File: config.mk
export PLATFORM = asap7
export DESIGN_NAME = decode
export DESIGN_NICKNAME = d
export VERILOG_FILES = /design/src/rtl/fsk_pkg.sv /design/src/rtl/hamming74_correct.sv /design/src/rtl/decode.sv
export SDC_FILE = /design/constraint.sdc
export NUM_CORES = 1
export LEC_CHECK = 0
export ABC_AREA = 1
export BUFFER_PORTS_ARGS = -buffer_cell BUFx2_ASAP7_75t_R
export CAP_MARGIN = 10
export CORE_ASPECT_RATIO = 0.9
export CORE_MARGIN = 1.2
export CORE_UTILIZATION = 60
export CORNER = WC
export CTS_CLUSTER_DIAMETER = 40
export DETAILED_ROUTE_END_ITERATION = 7
export HOLD_SLACK_MARGIN = 3.0
export PLACE_DENSITY_LB_ADDON = 0.12
export SLEW_MARGIN = 10
export SYNTH_ARGS = -nofsm -noshare
export SYNTH_HDL_FRONTEND = slang
export SYNTH_SLANG_ARGS = --single-unit
File: constraint.sdc
# times in ps, capacitances in fF
create_clock -name clk -period 540 [get_ports clk]
set_clock_uncertainty 20 [all_clocks]
set_input_delay 27 -clock clk [delete_from_list [all_inputs] [get_ports clk]]
set_output_delay 27 -clock clk [all_outputs]
set_load 5 [all_outputs]
File: src/rtl/fsk_pkg.sv
// Shared FSK link definitions: receive FSM states, frame geometry and the
// Hamming(7,4) syndrome column for each codeword bit (same equations as encode).
package fsk_pkg;

    typedef enum logic [1:0] {
        ST_IDLE = 2'd0,
        ST_PRE1 = 2'd1,
        ST_PRE2 = 2'd2,
        ST_DATA = 2'd3
    } state_t;

    localparam logic [2:0] PREAMBLE = 3'b110;
    localparam int         CW_BITS  = 7;
    localparam logic [2:0] CNT_LAST = 3'(CW_BITS - 1);

    // Syndrome {s1,s2,s3} produced by a single error at each codeword bit.
    localparam logic [2:0] SYN_D3 = 3'b111;
    localparam logic [2:0] SYN_D2 = 3'b110;
    localparam logic [2:0] SYN_D1 = 3'b101;
    localparam logic [2:0] SYN_D0 = 3'b011;
    localparam logic [2:0] SYN_P1 = 3'b100;
    localparam logic [2:0] SYN_P2 = 3'b010;
    localparam logic [2:0] SYN_P3 = 3'b001;

    // Codeword layout MSB-first: {d3,d2,d1,d0,p1,p2,p3}.
    function automatic logic [2:0] syndrome(input logic [6:0] cw);
        return {cw[2] ^ cw[6] ^ cw[5] ^ cw[4],
                cw[1] ^ cw[6] ^ cw[5] ^ cw[3],
                cw[0] ^ cw[6] ^ cw[4] ^ cw[3]};
    endfunction

endpackage

File: src/rtl/hamming74_correct.sv
// Combinational Hamming(7,4) single-error corrector: codeword in, corrected
// nibble and nonzero-syndrome flag out.
module hamming74_correct
    import fsk_pkg::*;
(
    input  logic [6:0] codeword,
    output logic [3:0] data,
    output logic       err
);

    logic [2:0] syn;

    always_comb begin
        syn  = syndrome(codeword);
        data = codeword[6:3];
        // Parity-only syndromes leave the nibble untouched.
        case (syn)
            SYN_D3:  data[3] = ~codeword[6];
            SYN_D2:  data[2] = ~codeword[5];
            SYN_D1:  data[1] = ~codeword[4];
            SYN_D0:  data[0] = ~codeword[3];
            default: data    = codeword[6:3];
        endcase
        err = (syn != 3'b000);
    end

endmodule

File: src/rtl/decode.sv
// FSK receive framer: hunts for the 110 preamble, shifts in a 7-bit Hamming
// codeword and presents the corrected nibble with a one-cycle valid strobe.
module decode
    import fsk_pkg::*;
(
    input  logic       clk,
    input  logic       rst_n,
    input  logic       data_in,
    input  logic       decode_en,
    output logic [3:0] data_out,
    output logic       data_valid,
    output logic       err_flag
);

    state_t     state;
    logic [2:0] cnt;
    // Holds the first six codeword bits; the seventh is taken straight from
    // data_in so the result registers on the same edge that samples it.
    logic [5:0] shreg;
    logic [6:0] cw_next;
    logic [3:0] corr_data;
    logic       corr_err;

    assign cw_next = {shreg, data_in};

    hamming74_correct u_correct (
        .codeword (cw_next),
        .data     (corr_data),
        .err      (corr_err)
    );

    always_ff @(posedge clk or negedge rst_n) begin
        if (!rst_n) begin
            state      <= ST_IDLE;
            cnt        <= 3'd0;
            shreg      <= 6'd0;
            data_out   <= 4'h0;
            data_valid <= 1'b0;
            err_flag   <= 1'b0;
        end else begin
            data_valid <= 1'b0;
            case (state)
                ST_IDLE: begin
                    if (decode_en && (data_in == PREAMBLE[2]))
                        state <= ST_PRE1;
                end
                ST_PRE1: begin
                    if (decode_en && (data_in == PREAMBLE[1]))
                        state <= ST_PRE2;
                    else
                        state <= ST_IDLE;
                end
                ST_PRE2: begin
                    // A longer run of 1s just keeps us waiting for the 0.
                    if (!decode_en) begin
                        state <= ST_IDLE;
                    end else if (data_in == PREAMBLE[0]) begin
                        state <= ST_DATA;
                        cnt   <= 3'd0;
                    end
                end
                ST_DATA: begin
                    shreg <= cw_next[5:0];
                    if (cnt == CNT_LAST) begin
                        data_out   <= corr_data;
                        err_flag   <= corr_err;
                        data_valid <= 1'b1;
                        cnt        <= 3'd0;
                        state      <= ST_IDLE;
                    end else begin
                        cnt <= cnt + 3'd1;
                    end
                end
                default: state <= ST_IDLE;
            endcase
        end
    end

endmodule

==> results of run 1 <==
==> logic make-up (layout without fill, tap and decap cells) <==
group | after synthesis | in the layout
buf+inv | 23 | 38
xor+xnor | 11 | 11
compound gates | 31 | 31
other cells | 1 | 17
simple gates | 34 | 34
flops | 17 | 17
==> placed cells by master, fill, tap and decap left out <==
| master | n |
|---|---|
| BUFx2 | 18 |
| NOR2x1 | 16 |
| AOI22x1 | 2 |
| DFFASRHQNx1 | 17 |
| AO32x1 | 1 |
| AND3x1 | 2 |
| XOR2x2 | 8 |
| AND2x2 | 3 |
| BUFx10 | 1 |
| OAI22x1 | 2 |
| OR3x1 | 2 |
| OA21x2 | 4 |
| NOR2x2 | 2 |
| AOI21x1 | 5 |
| TIEHIx1 | 17 |
| INVx3 | 1 |
| NAND2x1 | 9 |
| INVx2 | 1 |
| XOR2x1 | 2 |
| OAI21x1 | 7 |
| AO21x1 | 10 |
| INVx1 | 17 |
| XNOR2x1 | 1 |
==> area by class of cell <==
class	instances	area (µm²)
clock buffer	4	0.423
fill	121	5.93
inverter	19	0.875
multi-input combinational	76	8.28
sequential	17	6.44
tap	34	0.991
tie	17	0.744
timing repair buffer	15	1.09
==> layer usage <==
layer	part of all wire, %	wire length, µm	GRT usage [%]
M3	51	126	13.0
M2	36	88	12.4
M6	0	0	0
M5	2.4	6	2.39
M7	0	0	0
M4	10	25	1.78
==> power by group <==
part | internal, mW | switching (mW)
clock network | 0.0105 | 0.00909
logic | 0.0526 | 0.0657
registers | 0.0399 | 0.0139
total | 0.103 | 0.0887
==> flip-flops by register name (all words and copies together) (netlist names) <==
name / flops
data_out: 4
cnt: 3
err_flag: 1
data_valid: 1
shreg: 6
state: 2
==> worst min-delay path, cell delays in order <==
cell   delay [ps]
BUFx2          19
BUFx2          23
BUFx2          23
BUFx2          61
==> worst min path at each step <==
stage               from  slack, ps              endpoint  cells past startpoint
2_1_floorplan      rst_n        -21    cnt[0]$_DFFE_PN0P_                      0
3_3_place_gp       rst_n         29  state[1]$_DFFE_PN0P_                      1
3_5_place_dp       rst_n         30  state[1]$_DFFE_PN0P_                      1
4_1_cts        decode_en          6  state[0]$_DFFE_PN0P_                      3
5_1_grt            rst_n         10  shreg[2]$_DFFE_PN0P_                      4
6_report           rst_n         11  shreg[3]$_DFFE_PN0P_                      4
==> Yosys cell counts <==
| master | count | area [µm²] |
|---|---|---|
| DFFASRHQNx1 | 17 | 6.44 |
| INVx1 | 17 | 0.744 |
| NOR2x1 | 16 | 1.40 |
| AO21x1 | 10 | 0.875 |
| NAND2x1 | 9 | 0.787 |
| XOR2x2 | 8 | 1.28 |
| OAI21x1 | 7 | 0.816 |
| AOI21x1 | 5 | 0.583 |
| OA21x2 | 4 | 0.408 |
| AND2x2 | 3 | 0.262 |
| AND3x1 | 2 | 0.175 |
| AOI22x1 | 2 | 0.292 |
| BUFx6f | 2 | 0.292 |
| NOR2x2 | 2 | 0.292 |
| OAI22x1 | 2 | 0.292 |
| OR3x1 | 2 | 0.175 |
| XOR2x1 | 2 | 0.350 |
| AO32x1 | 1 | 0.117 |
| BUFx2 | 1 | 0.0729 |
| BUFx3 | 1 | 0.0875 |
| INVx2 | 1 | 0.0583 |
| INVx3 | 1 | 0.0729 |
| TIEHIx1 | 1 | 0.0437 |
| XNOR2x1 | 1 | 0.175 |
==> through the flow <==
| stage | std cells | worst slack (ps) | hold WS [ps] | util [%] | cell area, µm² |
|---|---|---|---|---|---|
| after floorplan | 133 | 155 | -21.2 | - | 16.8 |
| after global placement | 172 | 90.1 | 28.9 | 72.6 | 18.0 |
| after detailed placement | 172 | 75.0 | 29.6 | 72.6 | 18.0 |
| after CTS | 181 | 72.4 | 5.92 | 75.8 | 18.8 |
| after global routing | 182 | 55.3 | 9.92 | 76.1 | 18.9 |
| final | 182 | 71.8 | 11.4 | 76.1 | 18.9 |
==> metrics.md, run 1 <==
| Metric | Value |
|---|---|
| IO Port Bufs | `9` |
| First-pass GRT wire length | `between 400 and 500 µm` |
| Mapped Cells | `approximately 120` |
| Antenna violation net count after detailed routing | `0` |
| Slowest stage delay, CP | `115 ps` |
| Simple-gate share of the synthesized area | `between 10% and 20%` |
| Total Routing Usage GR | `a little over 6%` |
| Critical Path Fanout Max | `11` |
| Num CTS Buffers | `3` |
| Total power | `around 190 µW` |
| Syn avg cell area | `roughly 0.14 µm²` |
| R2r endpoint | `data_out[2]$_DFFE_PN0P_` |
| Initial DRC count | `15` |
| Post-synthesis adder-cell area fraction | `0%` |
| Critical path capture point | `data_out[2]$_DFFE_PN0P_` |
| Vias per inst | `around 5.6` |
| Sequential area share after synthesis | `approximately two fifths` |
| Worst Path Required | `approximately 560 ps` |
| CTS tree | `done` |
| Lkg Pwr | `181 nW` |
| Routability cong. | `between 0.5 and 0.6` |
| Final count of pins violating max slew | `0` |
| Die W | `7.86 µm` |
| Post-synthesis compound-gate area fraction | `between 20% and 30%` |
| Largest net degree at the start of global routing | `18` |
| Yosys reg bits | `17` |
| Post-synth cell types | `24` |
| FF-to-FF setup slack | `approximately 72 ps` |
| Share of cells above drive strength 1 | `roughly a quarter` |
| Postcts setup bufs | `0` |
| Slew at the pin closest to its max-slew limit | `~170 ps` |
| Max-cap violations | `0` |
| Row cnt | `17` |
| Drt total wl | `approximately 250 µm` |
| Crit. path cell count | `6` |
| Endpoint class of the critical path | `flip-flop` |
| Delay-heaviest family, CP | `simple AND/OR/NAND/NOR gates` |
| Largest family of logic cells by synthesized area | `compound AO/OA/AOI/OAI gates` |
| DPL Wire Length | `about 200 µm` |
| I/O pin count | `10` |
| Crit start category | `flip-flop` |
| Fmax | `approximately 2100 MHz` |
| Cell mode on critical path | `AOI21x1` |
| PD cells | `between 10000 and 15000 nW/µm²` |
| Core area | `~25 µm²` |
| Max IR drop VDD | `slightly above 5 mV` |
| Total Nets Final | `153` |
| Final setup fails | `0` |
| Crit-path cells | `INVx2 > NAND2x1 > NOR2x2 > INVx1 > AOI21x1 > AOI21x1` |
| Die height | `between 7 and 8 µm` |
| Worst R2R Path Depth | `6` |
| Worst skew pair latency | `about 65 ps` |
| Buf/Inv on CP | `2` |
| Critical path class | `flip-flop to flip-flop` |
| H-tree Lvls | `1` |
| Detailed-route via count | `~1000` |
| RSZ-0062 raised after global routing | `no` |
| Post-CTS sizing | `0` |
| CTS hold repair buffers | `5` |
| CTS clk-pin slew, worst paths | `48 ps` |
| Critical path's slowest cell | `DFFASRHQNx1` |
| P&R area growth vs syn | `17.1%` |
| Drc violations | `0` |
| Crit path time final | `between 400 and 500 ps` |
| Status | `complete, no violations` |
| Crit share post-route | `86.7%` |
| Synth warnings | `1` |
| Die ar. | `between 50 and 60 µm²` |
| Worst Hold Class | `input pin to asynchronous set/reset pin` |
| Mapped cell area | `between 15 and 20 µm²` |
| Root Driver | `BUFx2` |
| Pre-Repair DR Iteration Count | `2` |
| Worst path arrival time | `~490 ps` |
| CTS sink cnt | `17` |
| GR Overflow Total | `0` |
| Diode count | `0` |
| Vias in the first global route | `989` |
| Starting density of the core | `64.9%` |
| Xor-xnor portion of the synthesized cell area | `~11%` |
| Worst reg2reg path startpoint | `state[1]$_DFFE_PN0P_` |
| Critical path startpoint | `state[1]$_DFFE_PN0P_` |
| Setup TNS | `0 ps` |
| Final count of hold timing violations | `0` |
| Rel. slew slack | `around 46%` |
| Routed len/inst | `~1.4 µm` |
| CTS max path bufs | `2` |
Note: power is estimated with default switching activity, not from simulation.
==> run 2, diff against run 1 <==
Settings changed: CORE_ASPECT_RATIO 0.9 to 0.75.
==> run 2 against run 1 <==
  * Sequential power barely moved
  * Die area rose by 0.39%
  * Sequential share of layout area rose by 0.11 points
  * Combinational power barely moved
  * Critical endpoint is now state[0]$_DFFE_PN0P_
  * Highest routed layer unchanged
  * Flip-flop and latch count did not move
  * Maximum frequency rose by 7.1%
==> metrics.md, run 2 (synthesis gave the netlist of run 1 again) <==
| Metric | Value |
|---|---|
| Max IR drop VDD | `5.65 mV (+12%)` |
| GR Overflow Total | `0 (unchanged)` |
| DPL Wire Length | `191 µm (-3.1%)` |
| Num CTS Buffers | `3 (unchanged)` |
| Critical Path Fanout Max | `11 (unchanged)` |
| P&R area growth vs syn | `16.8%` |
| Detailed-route via count | `1014 (-1.4%)` |
| Starting density of the core | `63.3% (-1.6 points)` |
| Antenna violation net count after detailed routing | `0 (unchanged)` |
| Routability cong. | `0.517 (-0.29%)` |
| Setup TNS | `0 ps (unchanged)` |
| Crit-path cells | `INVx2 > NAND2x1 > INVx3 > AND2x2 > NOR2x1 > AO21x1` |
| Diode count | `0 (unchanged)` |
| Worst Hold Class | `input pin to flip-flop` |
| Buf/Inv on CP | `2 (unchanged)` |
| First-pass GRT wire length | `423 µm (-1.4%)` |
| Row cnt | `16 (-1)` |
| Drt total wl | `241 µm (-2.4%)` |
| Fin util | `73.9% (-2.1 points)` |
| Placed insts | `171 (-0.58%)` |
| Biggest regs | `shreg: 6 flops, data_out: 4 flops, cnt: 3 flops` |
| Crit path time final | `437 ps (-31.1 ps)` |
| Root Driver | `BUFx2` |
| Layout Cells excl Fill | `180 (-1.1%)` |
| CTS clk-pin slew, worst paths | `44 ps (-4 ps)` |
| Largest net degree at the start of global routing | `18 (unchanged)` |
| Max reg flops | `6 (unchanged)` |
| Worst path arrival time | `460 ps (-28 ps)` |
| IO Port Bufs | `9 (unchanged)` |
| M2 Wirelength | `92 µm (+4.5%)` |
| DR WL M4 | `26 µm (+4.0%)` |
| Die ar. | `57.7 µm² (+0.39%)` |
| Most frequent cells in the layout | `BUFx2, INVx1, DFFASRHQNx1, TIEHIx1, NOR2x1` |
| CTS tree | `done` |
| Vias in the first global route | `969 (-2.0%)` |
| Worst Path Required | `562 ps (+3 ps)` |
| Fin Hold WS | `6.85 ps (-4.53 ps)` |
| Total Routing Usage GR | `5.76% (-0.31 points)` |
| Status | `complete, no violations` |
| Die height | `6.89 µm (-5.9%)` |
| I/O pin count | `10 (unchanged)` |
| Share of cells above drive strength 1 | `25.7% (unchanged)` |
| Pre-Repair DR Iteration Count | `2 (unchanged)` |
| CTS max path bufs | `2 (unchanged)` |
| Fmax | `2290 MHz (+7.1%)` |
| PD cells | `10100 nW/µm² (-0.31%)` |
| Crit start category | `flip-flop` |
| Delay-heaviest family, CP | `simple AND/OR/NAND/NOR gates` |
| Rel. slew slack | `45.3% (-0.47 points)` |
| Vias per inst | `5.63 (-0.27%)` |
| RSZ-0062 raised after global routing | `no` |
| H-tree Lvls | `1 (unchanged)` |
| Endpoint class of the critical path | `flip-flop` |
| Most common cell after layout, fill and taps aside | `BUFx2` |
| Worst skew pair latency | `67 ps (+3 ps)` |
| Final count of hold timing violations | `0 (unchanged)` |
| Max-cap violations | `0 (unchanged)` |
| Critical path class | `flip-flop to flip-flop` |
| Final count of pins violating max slew | `0 (unchanged)` |
| CTS sink cnt | `17 (unchanged)` |
| Crit share post-route | `81.0% (-5.8 points)` |
| Post-CTS sizing | `0 (unchanged)` |
| Die W | `8.38 µm (+6.6%)` |
| Critical path's slowest cell | `DFFASRHQNx1` |
| Total Nets Final | `153 (unchanged)` |
| Drc violations | `0 (unchanged)` |
| Slowest stage delay, CP | `115 ps (about the same)` |
| Slew at the pin closest to its max-slew limit | `175 ps (+1.49 ps)` |
| Total power | `191 µW (-0.62%)` |
| Final setup fails | `0 (unchanged)` |
| Wire length on M3 | `117 µm (-7.1%)` |
| Initial DRC count | `9 (-6)` |
| Core area | `25.4 µm² (+2.6%)` |
| Lkg Pwr | `183 nW (+0.71%)` |
| Top reg by flops | `shreg` |
| Routed len/inst | `1.34 µm (-1.3%)` |
[run 2: cell counts in the layout (fill, tap and decap cells not counted)]
Identical to the previous run, type by type.
[run 2: path summary, 6_finish.rpt]
path                                               from                       to  slack (ps)  depth (start not counted)
min in group asynchronous                         rst_n  data_out[1]$_DFFE_PN0P_           9                          4
max in group asynchronous                         rst_n     state[1]$_DFFE_PN0P_         449                          4
worst max register to register     state[1]$_DFFE_PN0P_     state[0]$_DFFE_PN0P_         103                          6
worst max-delay path               state[1]$_DFFE_PN0P_     state[0]$_DFFE_PN0P_         103                          6
worst min-delay path                            data_in     shreg[0]$_DFFE_PN0P_           7                          3
worst min register to register  data_out[1]$_DFFE_PN0P_  data_out[1]$_DFFE_PN0P_          64                          1
[run 2: per-stage QoR]
stage / area (µm²) / worst slack [ps]
global route: 18.8 / 86.3
finish: 18.8 / 103
CTS: 18.8 / 103
detailed placement: 18.0 / 106
global placement: 18.0 / 116
floorplan: 16.8 / 155
[run 2: what timing repair did]
| action | CTS | global route |
|---|---|---|
| setup buffers | 0 | 0 |
| hold buffers | 5 | 0 |
| endpoints found under the hold margin | 19 | 0 |
[run 2: layout make-up]
class	count	area (µm²)
flip-flops and latches	17	6.44
repair buffers	15	1.09
well taps	32	0.933
clock buffers	4	0.423
tie cells	17	0.744
multi-input cells	76	8.28
fillers	136	6.63
inverters	19	0.875
[run 2: power breakdown]
group,internal (mW),switching (mW),total [mW]
clock,0.0105,0.00921,0.0197
sequential,0.0399,0.0139,0.0539
combinational,0.0525,0.0645,0.117
total,0.103,0.0876,0.191
[run 2: worst reg2reg max path: cells and delay by family (launching register included)]
family / cells / stage delay [ps]
simple gates: 3 / 164
buf+inv: 2 / 86
flops: 1 / 115
compound gates: 1 / 30
[run 2: per-layer routing]
metal | share of wire (%) | vias up | track usage [%]
M7 | 0 | - | 0
M6 | 0 | 0 | 0
M5 | 2.1 | 0 | 1.82
M4 | 11 | 8 | 2.62
M3 | 49 | 51 | 10.5
M2 | 38 | 549 | 13.4
M1 | - | 406 | -
